--- src/rtl/param_sync_fifo_if.sv ---
// Handshake/data bundle for param_sync_fifo: producer write side, consumer read side,
// status flags and sticky error flags.
interface param_sync_fifo_if #(
  parameter int DATA_W = 4,
  parameter int DEPTH  = 8
);
  logic                       i_wen;
  logic [DATA_W-1:0]          data_in;
  logic                       full_flag;
  logic                       almost_full;
  logic                       i_ren;
  logic [DATA_W-1:0]          data_out;
  logic                       empty_flag;
  logic                       almost_empty;
  logic [$clog2(DEPTH):0]     fill_count;
  logic                       overflow;
  logic                       underflow;
  logic                       i_clr_err;

  modport master (
    output i_wen, data_in, i_ren, i_clr_err,
    input  full_flag, almost_full, data_out, empty_flag, almost_empty,
           fill_count, overflow, underflow
  );

  modport slave (
    input  i_wen, data_in, i_ren, i_clr_err,
    output full_flag, almost_full, data_out, empty_flag, almost_empty,
           fill_count, overflow, underflow
  );
endinterface

--- src/rtl/param_sync_fifo.sv ---
// Single-clock parametrised FIFO with registered status, fill level and sticky errors.
// Define FWFT_EN for first-word-fall-through reads; default is 1-cycle registered read.
module param_sync_fifo #(
  parameter int DATA_W    = 4,
  parameter int DEPTH     = 8,
  parameter int AF_THRESH = 6,
  parameter int AE_THRESH = 2
) (
  input  logic              i_clk,
  input  logic              i_rst,
  param_sync_fifo_if.slave  fifo_if
);

  localparam int AW = $clog2(DEPTH);
  localparam int CW = AW + 1;

  logic [DATA_W-1:0] mem [DEPTH];

  logic [CW-1:0] wr_ptr_q, wr_ptr_d;
  logic [CW-1:0] rd_ptr_q, rd_ptr_d;
  logic [CW-1:0] count_q, count_d;
  logic          full_q, empty_q, af_q, ae_q;
  logic          ovf_q, ovf_d, unf_q, unf_d;
  logic          wr_acc, rd_acc;

  // Accept decisions come from the flags registered at this edge; the count falls
  // out of the wrap-bit pointer difference, so simultaneous ops cancel naturally.
  always_comb begin
    wr_acc   = fifo_if.i_wen & ~full_q;
    rd_acc   = fifo_if.i_ren & ~empty_q;
    wr_ptr_d = wr_ptr_q + CW'(wr_acc);
    rd_ptr_d = rd_ptr_q + CW'(rd_acc);
    count_d  = wr_ptr_d - rd_ptr_d;
    ovf_d    = (fifo_if.i_wen & full_q)  | (ovf_q & ~fifo_if.i_clr_err);
    unf_d    = (fifo_if.i_ren & empty_q) | (unf_q & ~fifo_if.i_clr_err);
  end

  always_ff @(posedge i_clk or posedge i_rst) begin
    if (i_rst) begin
      wr_ptr_q <= '0;
      rd_ptr_q <= '0;
      count_q  <= '0;
      full_q   <= 1'b0;
      empty_q  <= 1'b1;
      af_q     <= 1'b0;
      ae_q     <= 1'b1;
      ovf_q    <= 1'b0;
      unf_q    <= 1'b0;
    end else begin
      wr_ptr_q <= wr_ptr_d;
      rd_ptr_q <= rd_ptr_d;
      count_q  <= count_d;
      full_q   <= (count_d == CW'(DEPTH));
      empty_q  <= (count_d == '0);
      af_q     <= (count_d >= CW'(AF_THRESH));
      ae_q     <= (count_d <= CW'(AE_THRESH));
      ovf_q    <= ovf_d;
      unf_q    <= unf_d;
    end
  end

  always_ff @(posedge i_clk) begin
    if (wr_acc) begin
      mem[wr_ptr_q[AW-1:0]] <= fifo_if.data_in;
    end
  end

`ifdef FWFT_EN
  assign fifo_if.data_out = mem[rd_ptr_q[AW-1:0]];
`else
  logic [DATA_W-1:0] dout_q;

  always_ff @(posedge i_clk or posedge i_rst) begin
    if (i_rst) begin
      dout_q <= '0;
    end else if (rd_acc) begin
      dout_q <= mem[rd_ptr_q[AW-1:0]];
    end
  end

  assign fifo_if.data_out = dout_q;
`endif

  assign fifo_if.fill_count   = count_q;
  assign fifo_if.full_flag    = full_q;
  assign fifo_if.empty_flag   = empty_q;
  assign fifo_if.almost_full  = af_q;
  assign fifo_if.almost_empty = ae_q;
  assign fifo_if.overflow     = ovf_q;
  assign fifo_if.underflow    = unf_q;

endmodule

--- src/flat_wrapper.sv ---
// flat-port wrapper written by rule: the top's interface ports become plain ports
module param_sync_fifo_flat 
#(
  parameter int DATA_W    = 4,
  parameter int DEPTH     = 8,
  parameter int AF_THRESH = 6,
  parameter int AE_THRESH = 2
)
  (i_clk, i_rst, fifo_if_i_wen, fifo_if_data_in, fifo_if_i_ren, fifo_if_i_clr_err, fifo_if_full_flag, fifo_if_almost_full, fifo_if_data_out, fifo_if_empty_flag, fifo_if_almost_empty, fifo_if_fill_count, fifo_if_overflow, fifo_if_underflow);
  param_sync_fifo_if #(.DATA_W(DATA_W), .DEPTH(DEPTH)) fifo_if_i ();
  input  logic i_clk;
  input  logic i_rst;
  input wire logic [$bits(fifo_if_i.i_wen)-1:0] fifo_if_i_wen;
  input wire logic [$bits(fifo_if_i.data_in)-1:0] fifo_if_data_in;
  input wire logic [$bits(fifo_if_i.i_ren)-1:0] fifo_if_i_ren;
  input wire logic [$bits(fifo_if_i.i_clr_err)-1:0] fifo_if_i_clr_err;
  output wire logic [$bits(fifo_if_i.full_flag)-1:0] fifo_if_full_flag;
  output wire logic [$bits(fifo_if_i.almost_full)-1:0] fifo_if_almost_full;
  output wire logic [$bits(fifo_if_i.data_out)-1:0] fifo_if_data_out;
  output wire logic [$bits(fifo_if_i.empty_flag)-1:0] fifo_if_empty_flag;
  output wire logic [$bits(fifo_if_i.almost_empty)-1:0] fifo_if_almost_empty;
  output wire logic [$bits(fifo_if_i.fill_count)-1:0] fifo_if_fill_count;
  output wire logic [$bits(fifo_if_i.overflow)-1:0] fifo_if_overflow;
  output wire logic [$bits(fifo_if_i.underflow)-1:0] fifo_if_underflow;
  assign fifo_if_i.i_wen = fifo_if_i_wen;
  assign fifo_if_i.data_in = fifo_if_data_in;
  assign fifo_if_i.i_ren = fifo_if_i_ren;
  assign fifo_if_i.i_clr_err = fifo_if_i_clr_err;
  assign fifo_if_full_flag = fifo_if_i.full_flag;
  assign fifo_if_almost_full = fifo_if_i.almost_full;
  assign fifo_if_data_out = fifo_if_i.data_out;
  assign fifo_if_empty_flag = fifo_if_i.empty_flag;
  assign fifo_if_almost_empty = fifo_if_i.almost_empty;
  assign fifo_if_fill_count = fifo_if_i.fill_count;
  assign fifo_if_overflow = fifo_if_i.overflow;
  assign fifo_if_underflow = fifo_if_i.underflow;
  param_sync_fifo #(.DATA_W(DATA_W), .DEPTH(DEPTH), .AF_THRESH(AF_THRESH), .AE_THRESH(AE_THRESH)) u_core (.i_clk(i_clk), .i_rst(i_rst), .fifo_if(fifo_if_i));
endmodule
--- config.mk ---
export PLATFORM = asap7
export DESIGN_NAME = param_sync_fifo_flat
export DESIGN_NICKNAME = d
export VERILOG_FILES = /design/src/rtl/param_sync_fifo_if.sv /design/src/rtl/param_sync_fifo.sv /design/src/flat_wrapper.sv
export SDC_FILE = /design/constraint.sdc
export NUM_CORES = 1
export LEC_CHECK = 0
export BUFFER_PORTS_ARGS = -buffer_cell BUFx2_ASAP7_75t_R
export CAP_MARGIN = 20
export CORE_ASPECT_RATIO = 2
export CORE_MARGIN = 3
export CORE_UTILIZATION = 45
export CORNER = BC
export DETAILED_ROUTE_END_ITERATION = 8
export HOLD_SLACK_MARGIN = 2.0
export PLACE_DENSITY_LB_ADDON = 0.1
export SYNTH_ARGS = -nofsm -noshare
export SYNTH_HDL_FRONTEND = slang
export SYNTH_SLANG_ARGS = --single-unit
--- constraint.sdc ---
# times in ps, capacitances in fF
create_clock -name i_clk -period 320 [get_ports i_clk]
set_clock_uncertainty 15 [all_clocks]
set_input_delay 48 -clock i_clk [delete_from_list [all_inputs] [get_ports i_clk]]
set_output_delay 48 -clock i_clk [all_outputs]
set_load 10 [all_outputs]
## After elaboration in Yosys (flattened, before gate mapping)

Memories as Yosys holds them, arrays and structs flattened. A register that Yosys moved wholly into a read port is not among the register bits.
Index checks and enable logic that the tools add are counted.

| storage, ports and cells | value |
|---|---|
| flip-flop bits (word level) | 18 |
| memory bits (writable) | 32 |
| output and inout bits | 14 |
| memories | 1 |

| cells by class | value |
|---|---|
| reduce and logical (&&, ||, !) cells | 1 |
| add/sub/neg operators | 3 |
| mux-type cells | 2 |
| order comparisons | 2 |
| bitwise logic cells | 11 |
| equal/unequal tests | 1 |

Memory list:

| name | depth | width | rd ports | clocked after memory_dff | wr ports | line | source |
|---|---|---|---|---|---|---|---|
| u_core.mem | 8 | 4 | 1 | 1 | 1 | param_sync_fifo.sv:17 | `logic [DATA_W-1:0] mem [DEPTH];` |

Operators with widths:

| kind | number |
|---|---|
| 4-bit by 1-bit adder with 4-bit output | 2 |
| 1-bit bitwise AND | 6 |
| 4-bit equality test (second input constant) | 1 |
| 4-bit by 3-bit greater-or-equal comparator with 1-bit output (second input constant) | 1 |
| 4-bit by 2-bit less-or-equal comparator with 1-bit output (second input constant) | 1 |
| 4-bit zero test | 1 |
| 4-bit subtractor | 1 |
| 1-bit NOT | 3 |
| 1-bit 2-to-1 mux | 2 |
| 1-bit OR | 2 |

## Longest topological paths before layout

Gate-level depths: netlist (run 1).

| depth | value |
|---|---|
| depth after elaboration | 5 |
| depth in mapped cells | 10 |
| mapped depth without buffers | 9 |

## Worst setup path before layout (run 1)

Ideal clock, no wire load.

| timing | value |
|---|---|
| path type | register to register |
| start | register u_core.rd_ptr_q[1] |
| end | register u_core.full_q, in the netlist u_core.fifo_if.full_flag |
| arrival time | 253.6 ps |
| data required time | 290.2 ps |
| path slack | 36.5 ps |
| library setup time | 14.8 ps |
| buffers on the path | 2 |
| clock period less this slack | 283.5 ps |
| stages on the path, launching flop included | 11 |
| cell sequence | DFFASRHQNx1 -> BUFx3 -> BUFx2 -> OAI21x1 -> AND2x2 -> INVx1 -> FAx1 -> FAx1 -> INVx1 -> OA211x2 -> AND3x1 |

| on the way | value |
|---|---|
| longest elaborated chain between the ends | 3 |

Ends and longest elaborated chain:

| what | line | source |
|---|---|---|
| start: declaration | param_sync_fifo.sv:20 | `logic [CW-1:0] rd_ptr_q, rd_ptr_d;` |
| start signal: assignment | param_sync_fifo.sv:51 | `rd_ptr_q <= rd_ptr_d;` |
| 4-bit by 1-bit adder with 4-bit output | param_sync_fifo.sv:32 | `rd_ptr_d = rd_ptr_q + CW'(rd_acc);` |
| net u_core.rd_ptr_d[1] | param_sync_fifo.sv:20 |  |
| 4-bit subtractor | param_sync_fifo.sv:33 | `count_d = wr_ptr_d - rd_ptr_d;` |
| net u_core.count_d[2] | param_sync_fifo.sv:21 | `logic [CW-1:0] count_q, count_d;` |
| 4-bit equality test | param_sync_fifo.sv:53 | `full_q <= (count_d == CW'(DEPTH));` |
| end signal: assignment | param_sync_fifo.sv:53 |  |
| end: declaration | param_sync_fifo.sv:22 | `logic full_q, empty_q, af_q, ae_q;` |

The timed path passes the listed nets, and every way through them passes these cells.

## Worst setup path after layout (run 1)

| timing | value |
|---|---|
| start | register u_core.wr_ptr_q[0] |
| end | register u_core.full_q, in the netlist u_core.fifo_if.full_flag |

| on the way | value |
|---|---|
| longest elaborated chain between the ends | 3 |

Ends and longest elaborated chain:

| what | line | source |
|---|---|---|
| start: declaration | param_sync_fifo.sv:19 | `logic [CW-1:0] wr_ptr_q, wr_ptr_d;` |
| start signal: assignment | param_sync_fifo.sv:50 | `wr_ptr_q <= wr_ptr_d;` |
| 4-bit by 1-bit adder with 4-bit output | param_sync_fifo.sv:31 | `wr_ptr_d = wr_ptr_q + CW'(wr_acc);` |
| net u_core.wr_ptr_d[1] | param_sync_fifo.sv:19 |  |
| 4-bit subtractor | param_sync_fifo.sv:33 |  |
| net u_core.count_d[2] | param_sync_fifo.sv:21 |  |
| 4-bit equality test | param_sync_fifo.sv:53 |  |

The timed path passes the listed nets, and every way through them passes these cells.

==> results of run 1 <==
## layout make-up
cell class	count	area, sq um	area share (%)
Clock buffer	6	0.685	1.54
Clock inverter	2	0.146	0.329
Inverter	38	1.69	3.81
Multi-Input combinational cell	177	18.2	41.0
Sequential cell	54	17.7	39.8
Tap cell	94	2.74	6.18
Tie cell	22	0.962	2.17
Timing Repair Buffer	30	2.26	5.09
## critical path, cell delays in order (launching register included)
cell         delay (ps)
DFFASRHQNx1          65
INVx1                25
AO21x1               27
AND2x2               20
FAx1                 24
FAx1                 46
INVx1                13
OA211x2              22
AND3x1               18
## per-layer routing
metal	track usage [%]	wire [um]	vias to the layer above
M4	1.40	46	21
M6	0	0	0
M3	10.3	484	71
M2	6.58	259	1343
M1	-	-	995
M7	0	0	-
M5	1.22	20	0
## stage by stage
step                      hold slack [ps]  power (mW)  area [sq um]  cells
after detailed placement             29.8        1.47          43.3    412
after global routing                 4.02        1.65          44.4    423
after floorplan                      28.4        1.35          39.6    304
after global placement               29.4        1.47          43.3    412
final                                4.56        1.60          44.4    423
after CTS                            4.81        1.61          44.4    423
## sequential cells by signal, summed over array words and instances (netlist names)
name and count:
u_core.mem 32, u_core.fifo_if.almost_empty 1, u_core.fifo_if.underflow 1, u_core.fifo_if.overflow 1, u_core.fifo_if.empty_flag 1, u_core.fifo_if.full_flag 1, u_core.rd_ptr_q 4, u_core.wr_ptr_q 4
u_core.fifo_if.fill_count 4, u_core.fifo_if.data_out 4, u_core.fifo_if.almost_full 1
## what timing repair did
action,4_1_cts,5_1_grt
setup buffers,0,0
endpoints found under the hold margin,9,0
hold buffers,3,0
gates resized for setup,0,0
## final timing paths
check                                                endpoint                         start  cells after the start  slack [ps]
max in group asynchronous        u_core.rd_ptr_q[1]$_DFF_PP0_                         i_rst                      4         229
setup / recovery           u_core.fifo_if.full_flag$_DFF_PP0_  u_core.wr_ptr_q[0]$_DFF_PP0_                      8          32
hold reg to reg                    u_core.mem[7][3]$_DFFE_PP_    u_core.mem[7][3]$_DFFE_PP_                      2          30
hold / removal              u_core.fifo_if.overflow$_DFF_PP0_             fifo_if_i_clr_err                      3           5
min in group asynchronous  u_core.fifo_if.full_flag$_DFF_PP0_                         i_rst                      3          12
setup reg to reg           u_core.fifo_if.full_flag$_DFF_PP0_  u_core.wr_ptr_q[0]$_DFF_PP0_                      8          32
## kinds of logic (layout without fill, tap and decap cells)
group	count (synthesis)	count (layout)	synth area share [%]
AO/OA/AOI/OAI	68	68	20.2
flip-flops	54	54	45.6
adder cells (fa/ha/maj)	2	2	1.05
AND/OR/NAND/NOR	102	102	23.7
XOR/XNOR	5	5	2.07
buffers and inverters	51	76	7.23
other	1	22	0.113
## synthesized netlist by cell type (all sizes together) (5+ instances only)
| cell type | number |
|---|---|
| AND2 | 10 |
| NAND2 | 40 |
| XNOR2 | 5 |
| DFFASRHQN | 22 |
| OA211 | 11 |
| NOR2 | 24 |
| INV | 38 |
| AO21 | 26 |
| AND3 | 11 |
| OA21 | 16 |
| DFFHQN | 32 |
| OR3 | 7 |
| BUF | 13 |
## power groups by stage
stage          clock network, mW  registers, mW  logic [mW]
2_1_floorplan                  0          0.558       0.791
3_3_place_gp                   0          0.582       0.883
3_5_place_dp                   0          0.582       0.889
4_1_cts                    0.140          0.573       0.892
5_1_grt                    0.147          0.579       0.924
6_report                   0.139          0.572       0.890
==> results_dict.tcl, run 1 <==
set metrics [dict create \
    gr-usage-all-layers_pct 4.10 \
    p_sw_share_pct 41.3 \
    via_per_inst 5.74 \
    worstSkewPairLatency_ps 45 \
    yosys-top-cells-area "DFFHQNx1, DFFASRHQNx1, NAND2x1" \
    slew_viol_final 0 \
    worstSetupStartpointType "flip-flop" \
    crit_fanout 9 \
    hold_class "in2reg" \
    htree_num_levels 2 \
    grt_pass1_vias 2364 \
    power_per_cell_area_nw_per_um2 36100 \
    cts_buffer_depth 2 \
    fillCellCount 504 \
    drt_first_pass_iters 3 \
    fin_setup_tns_ps 0 \
    post-route-min-period_ps 288 \
    clkPwrFrac_pct 8.7 \
    grt_pass1_wl_um 1240 \
    root_buffer "BUFx4" \
    ios 23 \
    setup_viol 0 \
    clock-sinks 54 \
    start_util_pct 46.7 \
    hold_violations 0 \
    ys.flop_type "DFFHQNx1" \
    fin_nets 339 \
    p_int_mw 0.940 \
    coreArea_sq_um 82.9 \
    combPwrFrac_pct 55.6 \
    finalWirelength_um 810 \
    drt_iter0_markers 29 \
    fin_util_pct 53.5 \
    final_common_cell "NAND2x1" \
    worst_pin_slew_ps 69.6 \
    rsz0062_at_grt "no" \
    diodes 0 \
    cts_tree "built" \
    status "finished, final reports clean" \
    die_x_um 12.6 \
    synth_cells 283 \
    syn_to_final_growth_pct 14.6 \
    drive_above_1_share_pct 29.2 \
    fin_ws_ps 32.3 \
    synth_top_area_share_pct 24.1 \
    final_antenna_net_count 0 \
    synth_area_per_cell_sq_um 0.137 \
    cp-end-kind "flip-flop" \
    critical_path_class "reg2reg" \
    ir_drop_mv 4.90 \
    cp.required_ps 339 \
    rows 47 \
    wl_per_cell_um 1.91 \
    grt_max_degree 19 \
    slew_headroom_pct 78.3 \
    vias 2430 \
    die_area_sq_um 240 \
    final_cell_mix "NAND2x1, INVx1, DFFHQNx1" \
    maxCapViolations 0 \
    ys_seq_elements 54 \
    async_reset_ff_share_pct 40.7 \
    p_leak_nw 23.5 \
    period_share_pct 89.9 \
    cts-buffers-inserted 5 \
    pwr-share-seq_pct 35.7 \
    ys_types 32 \
    switchingPower_mw 0.661 \
    path_clk_slew_ps 22 \
    post-place-ws_ps 35.1 \
    syn-cell-area_sq_um 38.7 \
    ys.warnings.count 1 \
    drc 0 \
    cp.arrival_ps 307 \
    grt.overflow.total 0 \
    gp_congestion 0.543 \
    yosysTopAreaCell "DFFHQNx1" \
    die_height_um 19.1 \
    max_freq_mhz 3480 \
    seq_area_frac_synth_pct 45.6 \
    io_buffers 22 \
    dpl.hpwl_um 655 \
]
Note: power is estimated with default switching activity, not from simulation.
==> inputs of run 2 (changes only) <==
--- a/config.mk
+++ b/config.mk
@@ -14,6 +14,8 @@
 export DETAILED_ROUTE_END_ITERATION = 8
 export HOLD_SLACK_MARGIN = 2.0
 export PLACE_DENSITY_LB_ADDON = 0.1
+export SLEW_MARGIN = 40
 export SYNTH_ARGS = -nofsm -noshare
 export SYNTH_HDL_FRONTEND = slang
 export SYNTH_SLANG_ARGS = --single-unit
+export TNS_END_PERCENT = 50
==> constraint.sdc (replaced) <==
# times in ps, capacitances in fF
create_clock -name i_clk -period 320 [get_ports i_clk]
set_clock_uncertainty 15 [all_clocks]
set_input_delay 16 -clock i_clk [delete_from_list [all_inputs] [get_ports i_clk]]
set_output_delay 16 -clock i_clk [all_outputs]
set_load 10 [all_outputs]
==> run 2 against run 1 <==
Compared with the run above:
- first-iteration DRC count is 55% higher
- routed wire length stayed put
- clock-buffer cell count is 2 higher
- sequential share of layout area is 0.91 points lower
- critical endpoint unchanged
==> results_dict.tcl, run 2 (synthesis results as in run 1) <==
set metrics [dict create \
    grt_pass1_wl_um 1250 \
    p_leak_nw 24.1 \
    multi_input_area_sq_um 18.2 \
    grt_pass1_vias 2379 \
    cp-end-kind "flip-flop" \
    whs_ps 4.69 \
    stdcell_count 438 \
    ios 23 \
    p_int_mw 0.945 \
    htree_num_levels 2 \
    syn_to_final_growth_pct 17.2 \
    via_per_inst 5.81 \
    dpl.hpwl_um 640 \
    regArea_sq_um 17.7 \
    fillCellCount 465 \
    coreArea_sq_um 82.9 \
    start_util_pct 46.7 \
    io_buffers 22 \
    clkPwrFrac_pct 8.2 \
    fin_nets 354 \
    cts_resized 0 \
    drc 0 \
    clock-sinks 54 \
    diodes 0 \
    final_common_cell "BUFx2" \
    worstPathCellList "INVx1 > AO21x1 > AND2x2 > FAx1 > FAx1 > INVx1 > OA211x2 > AND3x1" \
    rsz0062_at_grt "no" \
    slew_headroom_pct 55.7 \
    p_sw_share_pct 40.8 \
    drt_iter0_markers 45 \
    gr-usage-all-layers_pct 4.08 \
    fin_util_pct 54.8 \
    power_mw 1.60 \
    worst-path-buf-inv 2 \
    cp_slowest_cell "DFFASRHQNx1" \
    worstSkewPairLatency_ps 44 \
    path_clk_slew_ps 21 \
    dp.cells 412 \
    fin_setup_tns_ps 0 \
    cts_buffer_depth 2 \
    gp_congestion 0.529 \
    final_antenna_net_count 0 \
    drive_above_1_share_pct 32.3 \
    post-route-min-period_ps 282 \
    cts-buffers-inserted 5 \
    drt_first_pass_iters 3 \
    rows 47 \
    hold_class "in2reg" \
    cts_tree "built" \
    final_cell_mix "BUFx2, NAND2x1, INVx1" \
    crit_family "adder cells" \
    largest_reg_flops 32 \
    finalWirelength_um 810 \
    period_share_pct 88.2 \
    grt.overflow.total 0 \
    cpPeakStageDelay_ps 63 \
    cp.required_ps 338 \
    combPwrFrac_pct 56.4 \
    worst_pin_slew_ps 142 \
    critical_path_class "reg2reg" \
    grt_max_degree 23 \
    power_per_cell_area_nw_per_um2 35100 \
    hold_violations 0 \
    maxCapViolations 0 \
    switchingPower_mw 0.651 \
    wl_per_cell_um 1.85 \
    root_buffer "BUFx4" \
    status "finished, final reports clean" \
    pwr-share-seq_pct 35.4 \
    slew_viol_final 0 \
    cp.arrival_ps 300 \
    die_area_sq_um 240 \
    setup_viol 0 \
    die_height_um 19.1 \
    vias 2546 \
    max_freq_mhz 3540 \
    worstSetupStartpointType "flip-flop" \
    ir_drop_mv 5.04 \
    die_x_um 12.6 \
    crit_fanout 8 \
]
==> run 2: cell count changes in the layout (fill, tap and decap cells not counted) <==
cell,delta
BUFx2,+17
BUFx8,-1
BUFx4f,+1
INVx3,-2
==> run 2: area by class of cell <==
class | instances | area share [%]
multi-input combinational | 177 | 40.1
sequential | 54 | 38.9
timing repair buffer | 45 | 7.39
tap | 94 | 6.04
inverter | 38 | 3.73
tie | 22 | 2.12
clock buffer | 8 | 1.70
==> run 2: what timing repair did <==
item                      in CTS  in global routing
hold endpoints to repair      61                  0
hold buffers                  18                  0
setup buffers                  0                  0
==> run 2: worst min-delay path: stages <==
cell	delay [ps]
BUFx2	10
BUFx2	12
BUFx2	19
AO21x1	18
==> run 2: worst paths after layout <==
| path | startpoint | end | slack [ps] | cells after the start |
|---|---|---|---|---|
| max | u_core.wr_ptr_q[1]$_DFF_PP0_ | u_core.fifo_if.full_flag$_DFF_PP0_ | 38 | 8 |
| min | fifo_if_data_in[0] | u_core.mem[6][0]$_DFFE_PP_ | 5 | 4 |
| max reg2reg | u_core.wr_ptr_q[1]$_DFF_PP0_ | u_core.fifo_if.full_flag$_DFF_PP0_ | 38 | 8 |
| min reg2reg | u_core.mem[7][1]$_DFFE_PP_ | u_core.mem[7][1]$_DFFE_PP_ | 30 | 2 |
| max in group asynchronous | i_rst | u_core.fifo_if.empty_flag$_DFF_PP1_ | 225 | 4 |
| min in group asynchronous | i_rst | u_core.fifo_if.data_out[0]$_DFFE_PP0P_ | 10 | 4 |
==> run 2: layer usage <==
layer / track usage, % / vias up / wire, um
M7: 0 / - / 0
M6: 0 / 0 / 0
M5: 1.15 / 0 / 18
M4: 1.31 / 14 / 44
M3: 10.0 / 85 / 475
M2: 6.95 / 1422 / 271
M1: - / 1025 / -
==> run 2: power by group through the flow <==
stage          logic, mW  clock network, mW  registers, mW
2_1_floorplan      0.791                  0          0.558
3_3_place_gp       0.888                  0          0.575
3_5_place_dp       0.893                  0          0.577
4_1_cts            0.902              0.134          0.567
5_1_grt            0.936              0.140          0.574
6_report           0.900              0.131          0.565
==> run 2: stage by stage <==
stage | instance area, sq um | setup slack, ps
2_1_floorplan | 39.6 | 36.5
3_3_place_gp | 43.3 | 47.1
3_5_place_dp | 43.3 | 40.4
4_1_cts | 45.4 | 38.7
5_1_grt | 45.4 | 25.6
6_report | 45.4 | 37.7
